Note: the PDK is modified. The flow below ran on IHP SG13G2 with a modified .lib file, in which the cells' delays, pin capacitances and power were randomly rescaled. The results are therefore not those of the original IHP SG13G2. The other PDK files (.lef, .gds, wire RC) are unchanged.

## config.mk

```make
export PLATFORM = ihp-sg13g2
export DESIGN_NAME = hs_rx_fifo
export DESIGN_NICKNAME = d
export VERILOG_FILES = /design/src/rtl/hs_pkg.sv /design/src/rtl/hs_fifo.sv /design/src/rtl/hs_rx_fifo.sv
export SDC_FILE = /design/constraint.sdc
export NUM_CORES = 1
export LEC_CHECK = 0
export BUFFER_PORTS_ARGS = -buffer_cell sg13g2_buf_2
export CAP_MARGIN = 0
export CORE_AREA = 18 18 81 84
export CTS_CLUSTER_SIZE = 4
export DETAILED_ROUTE_END_ITERATION = 8
export DIE_AREA = 0 0 99 102
export GPL_ROUTABILITY_DRIVEN = 0
export GPL_TIMING_DRIVEN = 0
export LIB_FILES = /design/modified/sg13g2_stdcell_typ_1p20V_25C.lib
export PLACE_DENSITY = 0.86
export REMOVE_ABC_BUFFERS = 1
export SLEW_MARGIN = 10
export SYNTH_ARGS = -nofsm -noshare
export SYNTH_HDL_FRONTEND = slang
export SYNTH_SLANG_ARGS = --single-unit
```

## constraint.sdc

```tcl
create_clock -name rx_clock -period 2.3 [get_ports rx_clock]
set_input_delay 0.115 -clock rx_clock [delete_from_list [all_inputs] [get_ports rx_clock]]
set_output_delay 0.115 -clock rx_clock [all_outputs]
set_load 0.05 [all_outputs]
```

## src/rtl/hs_pkg.sv

```systemverilog
// rtl/hs_pkg.sv - shared types and defaults for the handshake receive FIFO
package hs_pkg;

    typedef enum logic {
        IDLE = 1'b0,
        ACK  = 1'b1
    } hs_state_t;

    localparam int HS_DATA_W = 4;
    localparam int HS_DEPTH  = 4;

endpackage

```

## src/rtl/hs_fifo.sv

```systemverilog
// rtl/hs_fifo.sv - show-ahead FIFO with push/pop/full interface and occupancy count
import hs_pkg::*;

module hs_fifo #(
    parameter int DATA_W = HS_DATA_W,
    parameter int DEPTH  = HS_DEPTH,
    parameter int CNT_W  = $clog2(DEPTH) + 1
) (
    input  logic              clk,
    input  logic              rst_n,
    input  logic              push,
    input  logic              pop,
    input  logic [DATA_W-1:0] wdata,
    output logic [DATA_W-1:0] rdata,
    output logic              valid,
    output logic              full,
    output logic [CNT_W-1:0]  count
);

    localparam int PTR_W = CNT_W - 1;
    localparam logic [CNT_W-1:0] FULL_CNT = CNT_W'(DEPTH);

    logic [DATA_W-1:0] mem [DEPTH];
    logic [PTR_W-1:0]  wptr;
    logic [PTR_W-1:0]  rptr;
    logic              do_push;
    logic              do_pop;

    assign valid   = (count != '0);
    assign full    = (count == FULL_CNT);
    assign do_push = push && !full;
    assign do_pop  = pop && valid;
    assign rdata   = valid ? mem[rptr] : '0;

    // Pointers wrap naturally at DEPTH; count tracks occupancy with push and pop cancelling.
    always_ff @(posedge clk or negedge rst_n) begin
        if (!rst_n) begin
            wptr  <= '0;
            rptr  <= '0;
            count <= '0;
        end else begin
            if (do_push) begin
                wptr <= wptr + 1'b1;
            end
            if (do_pop) begin
                rptr <= rptr + 1'b1;
            end
            case ({do_push, do_pop})
                2'b10:   count <= count + 1'b1;
                2'b01:   count <= count - 1'b1;
                default: count <= count;
            endcase
        end
    end

    // Storage needs no reset: unread entries are masked by valid.
    always_ff @(posedge clk) begin
        if (do_push) begin
            mem[wptr] <= wdata;
        end
    end

endmodule

```

## src/rtl/hs_rx_fifo.sv

```systemverilog
// rtl/hs_rx_fifo.sv - 4-phase send/ack receiver into a FIFO; RX_SYNC_EN adds a 2-flop send synchroniser
import hs_pkg::*;

module hs_rx_fifo #(
    parameter int DATA_W = HS_DATA_W,
    parameter int DEPTH  = HS_DEPTH,
    parameter int CNT_W  = $clog2(DEPTH) + 1
) (
    input  logic              rx_clock,
    input  logic              rx_reset,
    input  logic              rx_send,
    input  logic [DATA_W-1:0] rx_dados,
    output logic              rx_ack,
    input  logic              rd_en,
    output logic [DATA_W-1:0] rd_data,
    output logic              rd_valid,
    output logic [CNT_W-1:0]  rx_count,
    output logic              rx_err
);

    hs_state_t state;
    logic      send_s;
    logic      pending;
    logic      full;
    logic      push;

`ifdef RX_SYNC_EN
    logic send_meta;
    logic send_sync;

    // Two-flop synchroniser for a sender in another clock domain.
    always_ff @(posedge rx_clock or negedge rx_reset) begin
        if (!rx_reset) begin
            send_meta <= 1'b0;
            send_sync <= 1'b0;
        end else begin
            send_meta <= rx_send;
            send_sync <= send_meta;
        end
    end

    assign send_s = send_sync;
`else
    assign send_s = rx_send;
`endif

    // A word is written only on the IDLE edge that accepts it; full is the pre-edge value.
    assign push = (state == IDLE) && send_s && !full;

    // Handshake FSM with registered ack, stalled-request tracking and sticky error.
    always_ff @(posedge rx_clock or negedge rx_reset) begin
        if (!rx_reset) begin
            state   <= IDLE;
            rx_ack  <= 1'b0;
            pending <= 1'b0;
            rx_err  <= 1'b0;
        end else begin
            case (state)
                IDLE: begin
                    if (send_s && !full) begin
                        state   <= ACK;
                        rx_ack  <= 1'b1;
                        pending <= 1'b0;
                    end else if (send_s) begin
                        pending <= 1'b1;
                    end else if (pending) begin
                        rx_err  <= 1'b1;
                        pending <= 1'b0;
                    end
                end
                ACK: begin
                    if (!send_s) begin
                        state  <= IDLE;
                        rx_ack <= 1'b0;
                    end
                end
                default: begin
                    state  <= IDLE;
                    rx_ack <= 1'b0;
                end
            endcase
        end
    end

    hs_fifo #(
        .DATA_W (DATA_W),
        .DEPTH  (DEPTH),
        .CNT_W  (CNT_W)
    ) u_fifo (
        .clk    (rx_clock),
        .rst_n  (rx_reset),
        .push   (push),
        .pop    (rd_en),
        .wdata  (rx_dados),
        .rdata  (rd_data),
        .valid  (rd_valid),
        .full   (full),
        .count  (rx_count)
    );

endmodule

```

## ihp-sg13g2_excerpts/config.mk

```make
# From ihp-sg13g2/config.mk (excerpt)
# The design's config.mk overrides what is set with ?=.
export DONT_USE_CELLS += \
sg13g2_lgcp_1 \
sg13g2_sighold \
sg13g2_slgcp_1 \
sg13g2_dfrbp_2
export IO_PLACER_V ?= Metal2
export IO_PLACER_H ?= Metal3
export CORE_MARGIN ?= 17.5
export PLACE_DENSITY ?= 0.65
export MIN_ROUTING_LAYER    ?= Metal2
export MAX_ROUTING_LAYER    ?= Metal5
```

## ihp-sg13g2_excerpts/tech.lef

```lef
# From ihp-sg13g2/lef/sg13g2_tech.lef (excerpt)
LAYER Metal2
  TYPE ROUTING ;
  DIRECTION VERTICAL ;
  PITCH 0.48 ;
  WIDTH 0.20 ;
END Metal2
LAYER Metal3
  TYPE ROUTING ;
  DIRECTION HORIZONTAL ;
  PITCH 0.42 ;
  WIDTH 0.20 ;
END Metal3
LAYER Metal4
  TYPE ROUTING ;
  DIRECTION VERTICAL ;
  PITCH 0.48 ;
  WIDTH 0.20 ;
END Metal4
LAYER Metal5
  TYPE ROUTING ;
  DIRECTION HORIZONTAL ;
  PITCH 0.42 ;
  WIDTH 0.20 ;
END Metal5
# From ihp-sg13g2/lef/sg13g2_stdcell.lef (excerpt)
SITE CoreSite
  CLASS CORE ;
  SIZE 0.48 BY 3.78 ;
END CoreSite
```

## ihp-sg13g2_excerpts/setRC.tcl

```tcl
# From ihp-sg13g2/setRC.tcl (excerpt)
# Resistance in kohm and capacitance in pF, per um of wire. Final timing uses extracted values instead.
set_layer_rc -layer Metal2 -resistance 2.53519E-03 -capacitance 1.69121E-04
set_layer_rc -layer Metal3 -resistance 1.54329E-03 -capacitance 1.82832E-04
set_layer_rc -layer Metal4 -resistance 6.31424E-04 -capacitance 1.66454E-04
set_layer_rc -layer Metal5 -resistance 6.84051E-04 -capacitance 8.57431E-05
set_wire_rc -signal -resistance 2.07259E-03 -capacitance 1.73072E-04
set_wire_rc -clock -resistance 2.48603E-03 -capacitance 1.44812E-04
```

## ihp-sg13g2_excerpts/modified/cells.lib

```liberty
/* modified .lib: these are not the original PDK's values */
/* An excerpt, not the whole library; the values are the modified ones that the flow read. Cells:
   for some kinds of gate, the type with the most total area after synthesis. It also covers part of
   the worst setup path after synthesis. Some of that path's arcs have their delay table, with only
   the index points near the path's slews and loads. Of an arc's conditions, only those that set its
   delay on the path are kept. The other tables are samples, cut to their first index points. Other
   cells, attributes and tables are omitted. */
/* /design/modified/sg13g2_stdcell_typ_1p20V_25C.lib (modified) */
library (sg13g2_stdcell_typ_1p20V_25C) {
  delay_model : table_lookup;
  capacitive_load_unit (1,pf);
  leakage_power_unit : "1pW";
  time_unit : "1ns";
  voltage_unit : "1V";
  nom_voltage : 1.2;
  power_lut_template (POWER_7x7ds1) {
    variable_1 : input_transition_time;
    variable_2 : total_output_net_capacitance;
  }
  lu_table_template (TIMING_DELAY_7x7ds1) {
    variable_1 : input_net_transition;
    variable_2 : total_output_net_capacitance;
  }
  power_lut_template (passive_POWER_7x1ds1) {
    variable_1 : input_transition_time;
  }
  cell (sg13g2_a21oi_1) {
    area : 9.072;
    cell_leakage_power : 74.41;
    pin (Y) {
      direction : "output";
      function : "!((A1*A2)+B1)";
      timing () {
        related_pin : "A1";
        timing_sense : negative_unate;
        timing_type : combinational;
        cell_rise (TIMING_DELAY_7x7ds1) {
          index_1 ("0.0186, 0.0966");
          index_2 ("0.001, 0.0234, 0.039");
          values ( \
            "0.0656743, 0.250184, 0.37623", \
            "0.101707, 0.295627, 0.422267" \
          );
        }
      }
    }
    pin (A1) {
      direction : "input";
      capacitance : 0.002381;
    }
    pin (A2) {
      direction : "input";
      capacitance : 0.0024091;
    }
    pin (B1) {
      direction : "input";
      capacitance : 0.00227385;
    }
  }
  cell (sg13g2_and4_1) {
    area : 14.5152;
    cell_leakage_power : 218.749;
    pin (X) {
      direction : "output";
      function : "(A*B*C*D)";
      timing () {
        related_pin : "A";
        timing_sense : positive_unate;
        timing_type : combinational;
        cell_rise (TIMING_DELAY_7x7ds1) {
          index_1 ("0.0186, 0.0966, 0.174");
          index_2 ("0.001, 0.0234, 0.039");
          values ( \
            "0.114921, 0.198617, 0.24464", \
            "0.145299, 0.229687, 0.275629", \
            "0.170109, 0.255424, 0.301672" \
          );
        }
      }
    }
    pin (A) {
      direction : "input";
      capacitance : 0.00170623;
    }
    pin (B) {
      direction : "input";
      capacitance : 0.00179697;
    }
    pin (C) {
      direction : "input";
      capacitance : 0.00179366;
    }
    pin (D) {
      direction : "input";
      capacitance : 0.00179939;
    }
  }
  cell (sg13g2_buf_1) {
    area : 7.2576;
    cell_leakage_power : 122.452;
    pin (X) {
      direction : "output";
      function : "A";
      timing () {
        related_pin : "A";
        timing_sense : positive_unate;
        timing_type : combinational;
        cell_rise (TIMING_DELAY_7x7ds1) {
          index_1 ("0.0186, 0.0966, 0.174");
          index_2 ("0.001, 0.0234, 0.039");
          values ( \
            "0.0472159, 0.109549, 0.150946", \
            "0.0788256, 0.141767, 0.183231", \
            "0.0985986, 0.16224, 0.203626" \
          );
        }
      }
    }
    pin (A) {
      direction : "input";
      capacitance : 0.00194652;
    }
  }
  cell (sg13g2_dfrbpq_1) {
    area : 48.9888;
    cell_leakage_power : 576.883;
    pin (Q) {
      direction : "output";
      function : "IQ";
      timing () {
        related_pin : "CLK";
        timing_sense : non_unate;
        timing_type : rising_edge;
        cell_fall (TIMING_DELAY_7x7ds1) {
          index_1 ("0.0186, 0.0966");
          index_2 ("0.0648, 0.108, 0.18");
          values ( \
            "0.321919, 0.424205, 0.594335", \
            "0.36241, 0.464534, 0.635157" \
          );
        }
      }
    }
    pin (CLK) {
      direction : "input";
      capacitance : 0.00224344;
      internal_power () {
        rise_power (passive_POWER_7x1ds1) {
          index_1 ("0.0186, 0.0966");
          values ( \
            "0.0154655, 0.0149247" \
          );
        }
      }
    }
    pin (D) {
      direction : "input";
      capacitance : 0.00114989;
    }
    pin (RESET_B) {
      direction : "input";
      capacitance : 0.00412019;
    }
    ff (IQ,IQN) {
      clear : "RESET_B'";
      clocked_on : "CLK";
      next_state : "D";
    }
  }
  cell (sg13g2_inv_1) {
    area : 5.4432;
    cell_leakage_power : 57.3329;
    pin (Y) {
      direction : "output";
      function : "!(A)";
    }
    pin (A) {
      direction : "input";
      capacitance : 0.0030395;
    }
  }
  cell (sg13g2_inv_2) {
    area : 7.2576;
    pin (Y) {
      direction : "output";
      function : "!(A)";
      timing () {
        related_pin : "A";
        timing_sense : negative_unate;
        timing_type : combinational;
        cell_fall (TIMING_DELAY_7x7ds1) {
          index_1 ("0.174, 0.3294");
          index_2 ("0.0468, 0.078");
          values ( \
            "0.193523, 0.250383", \
            "0.258401, 0.331537" \
          );
        }
      }
    }
    pin (A) {
      direction : "input";
      capacitance : 0.00601537;
    }
  }
  cell (sg13g2_mux2_1) {
    area : 18.144;
    cell_leakage_power : 278.363;
    pin (X) {
      direction : "output";
      function : "(!S*A0)+(S*A1)";
      timing () {
        related_pin : "A0";
        timing_sense : positive_unate;
        timing_type : combinational;
        cell_rise (TIMING_DELAY_7x7ds1) {
          index_1 ("0.0186, 0.0966, 0.174");
          index_2 ("0.001, 0.0234, 0.039");
          values ( \
            "0.0777625, 0.147273, 0.190965", \
            "0.112718, 0.182556, 0.226343", \
            "0.136505, 0.207222, 0.25115" \
          );
        }
      }
      internal_power () {
        related_pin : "S";
        rise_power (POWER_7x7ds1) {
          index_1 ("0.0186, 0.0966, 0.174");
          index_2 ("0.001, 0.0234, 0.039");
          values ( \
            "0.0133429, 0.0139023, 0.0139428", \
            "0.0132086, 0.0137397, 0.0138255", \
            "0.0131627, 0.0135898, 0.0136803" \
          );
        }
      }
    }
    pin (A0) {
      direction : "input";
      capacitance : 0.00219663;
    }
    pin (A1) {
      direction : "input";
      capacitance : 0.00227884;
    }
    pin (S) {
      direction : "input";
      capacitance : 0.00398974;
    }
  }
  cell (sg13g2_nand2_1) {
    area : 7.2576;
    cell_leakage_power : 91.8075;
    pin (Y) {
      direction : "output";
      function : "!(A*B)";
    }
    pin (A) {
      direction : "input";
      capacitance : 0.00288593;
    }
    pin (B) {
      direction : "input";
      capacitance : 0.00297812;
    }
  }
  cell (sg13g2_nand3_1) {
    area : 9.072;
    pin (Y) {
      direction : "output";
      function : "!(A*B*C)";
      timing () {
        related_pin : "C";
        timing_sense : negative_unate;
        timing_type : combinational;
        cell_rise (TIMING_DELAY_7x7ds1) {
          index_1 ("0.174, 0.3294");
          index_2 ("0.001, 0.0234");
          values ( \
            "0.0848293, 0.187462", \
            "0.109842, 0.247807" \
          );
        }
      }
    }
    pin (A) {
      direction : "input";
      capacitance : 0.00287977;
    }
    pin (B) {
      direction : "input";
      capacitance : 0.00300949;
    }
    pin (C) {
      direction : "input";
      capacitance : 0.00297917;
    }
  }
  cell (sg13g2_nor2b_1) {
    area : 9.072;
    cell_leakage_power : 186.269;
    pin (Y) {
      direction : "output";
      function : "!(A+!B_N)";
    }
    pin (A) {
      direction : "input";
      capacitance : 0.00239725;
    }
    pin (B_N) {
      direction : "input";
      capacitance : 0.00185806;
    }
  }
  cell (sg13g2_nor3_1) {
    area : 9.072;
    pin (Y) {
      direction : "output";
      function : "!(A+B+C)";
      timing () {
        related_pin : "A";
        timing_sense : negative_unate;
        timing_type : combinational;
        cell_rise (TIMING_DELAY_7x7ds1) {
          index_1 ("0.174, 0.3294");
          index_2 ("0.001, 0.0234");
          values ( \
            "0.110799, 0.305202", \
            "0.130311, 0.342179" \
          );
        }
      }
    }
    pin (A) {
      direction : "input";
      capacitance : 0.002469;
    }
    pin (B) {
      direction : "input";
      capacitance : 0.00247825;
    }
    pin (C) {
      direction : "input";
      capacitance : 0.00237698;
    }
  }
  cell (sg13g2_o21ai_1) {
    area : 9.072;
    cell_leakage_power : 153.234;
    pin (Y) {
      direction : "output";
      function : "!((A1+A2)*B1)";
      timing () {
        related_pin : "A1";
        timing_sense : negative_unate;
        timing_type : combinational;
        cell_rise (TIMING_DELAY_7x7ds1) {
          index_1 ("0.0186, 0.0966");
          index_2 ("0.001, 0.0234");
          values ( \
            "0.0675099, 0.225863", \
            "0.0963018, 0.258592" \
          );
        }
      }
    }
    pin (A1) {
      direction : "input";
      capacitance : 0.00306811;
    }
    pin (A2) {
      direction : "input";
      capacitance : 0.00303995;
    }
    pin (B1) {
      direction : "input";
      capacitance : 0.00292076;
    }
  }
  cell (sg13g2_tiehi) {
    area : 7.2576;
    cell_leakage_power : 83.0345;
    pin (L_HI) {
      direction : "output";
      function : "1";
    }
  }
  cell (sg13g2_xnor2_1) {
    area : 14.5152;
    cell_leakage_power : 280.464;
    pin (Y) {
      direction : "output";
      function : "!(A^B)";
      timing () {
        related_pin : "B";
        timing_sense : positive_unate;
        timing_type : combinational;
        when : "A";
        cell_rise (TIMING_DELAY_7x7ds1) {
          index_1 ("0.0186, 0.0966");
          index_2 ("0.001, 0.0234, 0.039");
          values ( \
            "0.103469, 0.205042, 0.27011", \
            "0.152503, 0.256366, 0.322039" \
          );
        }
      }
      internal_power () {
        related_pin : "B";
        rise_power (POWER_7x7ds1) {
          index_1 ("0.0186, 0.0966");
          index_2 ("0.001, 0.0234");
          values ( \
            "0.00795466, 0.0079216", \
            "0.00761747, 0.00777512" \
          );
        }
      }
    }
    pin (A) {
      direction : "input";
      capacitance : 0.00539692;
    }
    pin (B) {
      direction : "input";
      capacitance : 0.00488478;
    }
  }
}
```

Results with the modified .lib:
# The excerpt's cells in the synthesized netlist
[synth_cell_usage] lib_cell="dfrbpq_1" n=27 total_area_um2=1322.7
[synth_cell_usage] lib_cell="mux2_1" n=16 total_area_um2=290.3
[synth_cell_usage] lib_cell="xnor2_1" n=5 total_area_um2=72.6
[synth_cell_usage] lib_cell="nor2b_1" n=6 total_area_um2=54.4
[synth_cell_usage] lib_cell="nand2_1" n=5 total_area_um2=36.3
[synth_cell_usage] lib_cell="o21ai_1" n=4 total_area_um2=36.3
[synth_cell_usage] lib_cell="and4_1" n=2 total_area_um2=29.0
[synth_cell_usage] lib_cell="a21oi_1" n=3 total_area_um2=27.2
[synth_cell_usage] lib_cell="nand3_1" n=2 total_area_um2=18.1
[synth_cell_usage] lib_cell="nor3_1" n=2 total_area_um2=18.1
[synth_cell_usage] lib_cell="inv_1" n=3 total_area_um2=16.3
[synth_cell_usage] lib_cell="buf_1" n=2 total_area_um2=14.5
[synth_cell_usage] lib_cell="inv_2" n=1 total_area_um2=7.3
[synth_cell_usage] lib_cell="tiehi" n=1 total_area_um2=7.3
[synth_cell_usage] lib_cell="other types (10)" n=19 total_area_um2=330.2
[synth_cell_usage] lib_cell="total" n=98 total_area_um2=2280.7

# Worst setup path after synthesis, arc by arc
# No wires, ideal clock.
[synth_launch] kind="reg-to-reg" launch_clk_at_ns=0.0000
[synth_path_arcs] lib_cell="dfrbpq_1" arc="CLK->Q" edges="rise->fall" input_slew_ns=0.0000 fanout=9 load_cap_pF=0.0687 cell_delay_ns=0.3216
[synth_path_arcs] lib_cell="nor3_1" arc="A->Y" edges="fall->rise" input_slew_ns=0.2288 fanout=6 load_cap_pF=0.0183 cell_delay_ns=0.2724
[synth_path_arcs] lib_cell="inv_2" arc="A->Y" edges="rise->fall" input_slew_ns=0.2634 fanout=3 load_cap_pF=0.0557 cell_delay_ns=0.2498
[synth_path_arcs] lib_cell="nand3_1" arc="C->Y" edges="fall->rise" input_slew_ns=0.1809 fanout=1 load_cap_pF=0.0049 cell_delay_ns=0.1041
[synth_path_arcs] lib_cell="xnor2_1" arc="B->Y" edges="rise->rise" input_slew_ns=0.0752 fanout=1 load_cap_pF=0.0011 cell_delay_ns=0.1397
[synth_path_end] arrival_time_ns=1.0876 t_required_ns=2.1557 slack_ns=1.0681

Results with the modified .lib:
==> impl_metrics.yaml <==
clock_tree:
  clock_tree.htree_level_count: 2
  tritoncts_clock_tree: "done"
  tritoncts_num_sinks: 27
  cts_post_setup_buffers_inserted: 0
  clk_transition_reported_paths_ns: 0.06
  number_of_buffers_created_by_cts: 5
  post_cts_resize_count: 0
  postCtsHoldBufs: 0
  cts.path.max_buffers: 2
  clock_root_buffer: "buf_2"
  clkLatencyLatePin_ns: 0.19
place:
  detailed_place_hpwl_um: 2530
  placement_setup_slack_ns: 1.10
  post-place-cells: 129
  port_buffers: 17
critical_path:
  critPathTopFamily: "simple AND/OR/NAND/NOR gates"
  worst-path-max-fanout: 8
  cp.required_ns: 2.37
  path_buf_inv: 1
  crit_arrival_ns: 1.28
  category_of_the_worst_setup_path_capture_point: "flop"
  crit_type: "reg -> reg"
  worst_path_largest_cell_delay_ns: 0.27
  critical_path.cell_chain: "buf_1 > nor2_1 > a21o_1 > nor3_2 > mux2_1"
  crit_path_slowest_cell: "a21o_1"
  setup.worst_path.start_class: "flop"
floorplanning:
  die_w_um: 99
  rows: 17
  floorplan.io_pins: 18
  starting_density_of_the_core_pct: 56.9
  fp.coreArea_sq_um: 4010
  die_h_um: 102
  die_area_sq_um: 10100
  tap_cells: 0
route:
  drtIter0Drc: 47
  wl_metal4_um: 133
  final_antenna_net_count: 0
  drcViolationCount: 0
  finalWirelength_um: 3320
  metal2_length_um: 1840
  route.vias.total: 770
  routed_wire_length_per_instance_um: 24.6
  metal3_length_um: 1350
  detailedRoute.firstPassIterationCount: 5
  via_per_inst: 5.70
sta:
  final.setup.tns_ns: 0
  final_critical_path_setup_slack_ns: 1.08
  period_minus_slack_ns: 1.22
  final-max-slew-violation-count: 0
  fmaxAchievable_ghz: 0.821
  setup_viol_count_final: 0
  grt_setup_unrepaired: "false"
  timing.final.crit_share_pct: 52.9
  slew-limit-headroom_pct: 85.8
  finalClockSkew_ns: 0.00525
  hold_viol_final: 0
  worst-slew-pin-transition_ns: 0.355
  drv_fanout: 0
global_routing:
  grt_pass1_wl_um: 5260
  grt_pass1_vias: 833
  antenna_found_initial: 0
  grt-ovfl-total: 0
  global_route.usage.total_pct: 5.03
  grt_max_degree: 9
layout:
  area_added_between_synthesis_and_finish_pct: 13.3
  layout-drive-gt1-share_pct: 20.7
  stdcell_count: 135
  final_core_utilization_pct: 64.4
  antennaDiodeCount: 0
  design.final.nets: 144
yosys:
  proportion_of_synthesized_chip_area_in_sequential_cells_pct: 58.0
  post-synth-top-area-fraction_pct: 58.0
  synth_top_cells_by_area: "dfrbpq_1 (58%), mux2_1 (13%), mux4_1 (6.7%)"
  synthesis.yosys.warnings: 1
  synth_seq_cells: 27
  yosys.area.top_type: "dfrbpq_1"
  post_synth_inst_count: 98
  post_synth_num_cell_types: 24
  post_synth_instance_area_sq_um: 2280
  syn-mean-instance-area_sq_um: 23.3
pwr:
  static-leakage-power_uw: 0.141
  p_total_uw: 2060
  power-per-cell-area_nw_per_um2: 796
  worst_ir_drop_vdd_mv: 3.58
worst_hold_path:
  holdCritPathClass: "in -> reg"
status:
  status: "finished, final reports clean"
run:
  max_cap_viol_count: 0
[worst paths after layout]
check | slack, ns | to | startpoint | cells after the start
hold reg to reg | 0.32 | pending$_DFFE_PN0N_ | pending$_DFFE_PN0N_ | 2
min in group asynchronous | 0.13 | u_fifo.count[1]$_DFFE_PN0P_ | rx_reset | 1
setup / recovery | 1.08 | u_fifo.mem[0][2]$_DFFE_PP_ | u_fifo.count[0]$_DFFE_PN0P_ | 5
max in group asynchronous | 1.92 | u_fifo.wptr[0]$_DFFE_PN0P_ | rx_reset | 2
hold / removal | 0.12 | state$_DFF_PN0_ | rx_send | 3
setup reg to reg | 1.08 | u_fifo.mem[0][2]$_DFFE_PP_ | u_fifo.count[0]$_DFFE_PN0P_ | 5
[state kept, by name, indices dropped and copies added (netlist names)]
name          count
rx_ack            1
pending           1
u_fifo.count      3
u_fifo.rptr       2
u_fifo.wptr       2
state             1
rx_err            1
u_fifo.mem       16
[through the flow]
stage / area [sq um] / hold slack, ns
6_report: 2580 / 0.116
3_3_place_gp: 2510 / 0.293
4_1_cts: 2580 / 0.101
3_5_place_dp: 2530 / 0.297
2_1_floorplan: 2360 / 0.209
5_1_grt: 2580 / 0.0954
[layer usage]
metal	vias up	GRT usage, %	part of all wire (%)
Metal1	426	-	-
Metal2	327	12.9	55
Metal3	17	7.43	41
Metal4	0	0.376	4.0
Metal5	-	0	0
[cells in the mapped netlist]
cell type / instances
dfrbpq_1: 27
mux2_1: 16
nor2b_1: 6
nand2_1: 5
xnor2_1: 5
mux4_1: 4
o21ai_1: 4
a21oi_1: 3
inv_1: 3
nand2b_1: 3
nor2_1: 3
a21o_1: 2
and4_1: 2
buf_1: 2
nand3_1: 2
nor3_1: 2
nor3_2: 2
a22oi_1: 1
buf_4: 1
inv_2: 1
mux2_2: 1
nand2b_2: 1
nand4_1: 1
tiehi: 1
[layout by cell type, fill, tap and decap left out]
master / count
dfrbpq_1: 27
buf_2: 23
mux2_1: 16
tiehi: 16
nor2b_1: 6
nand2_1: 5
xnor2_1: 5
mux4_1: 4
o21ai_1: 4
nor2_1: 3
inv_1: 3
nand2b_1: 3
a21oi_1: 3
nor3_1: 2
a21o_1: 2
nor3_2: 2
and4_1: 2
nand3_1: 2
buf_1: 2
inv_2: 1
nand2b_2: 1
nand4_1: 1
a22oi_1: 1
mux2_2: 1
[area by class of cell]
class                           instances  area, sq um
Timing Repair Buffer                   19          169
Tie cell                               16          116
Clock buffer                            6         54.4
Fill cell                             193         1430
Inverter                                4         23.6
Sequential cell                        27         1320
Multi-Input combinational cell         63          898
[logic make-up after synthesis]
| family | count (synthesis) | share of synthesized area (%) |
|---|---|---|
| other | 1 | 0.318 |
| AND/OR/NAND/NOR | 27 | 11.5 |
| AO/OA/AOI/OAI | 10 | 4.37 |
| multiplexers | 21 | 20.3 |
| buffers and inverters | 7 | 2.31 |
| flip-flops | 27 | 58.0 |
| XOR/XNOR | 5 | 3.18 |
[where the power goes]
group | switching [uW] | internal, uW
clock network | 81.0 | 45.6
registers | 90.6 | 1250
logic | 242 | 346
[worst min-delay path: stages]
cell	delay, ns
buf_2	0.08
o21ai_1	0.05
inv_1	0.04
No activity file was read; power rests on OpenSTA's default activity.
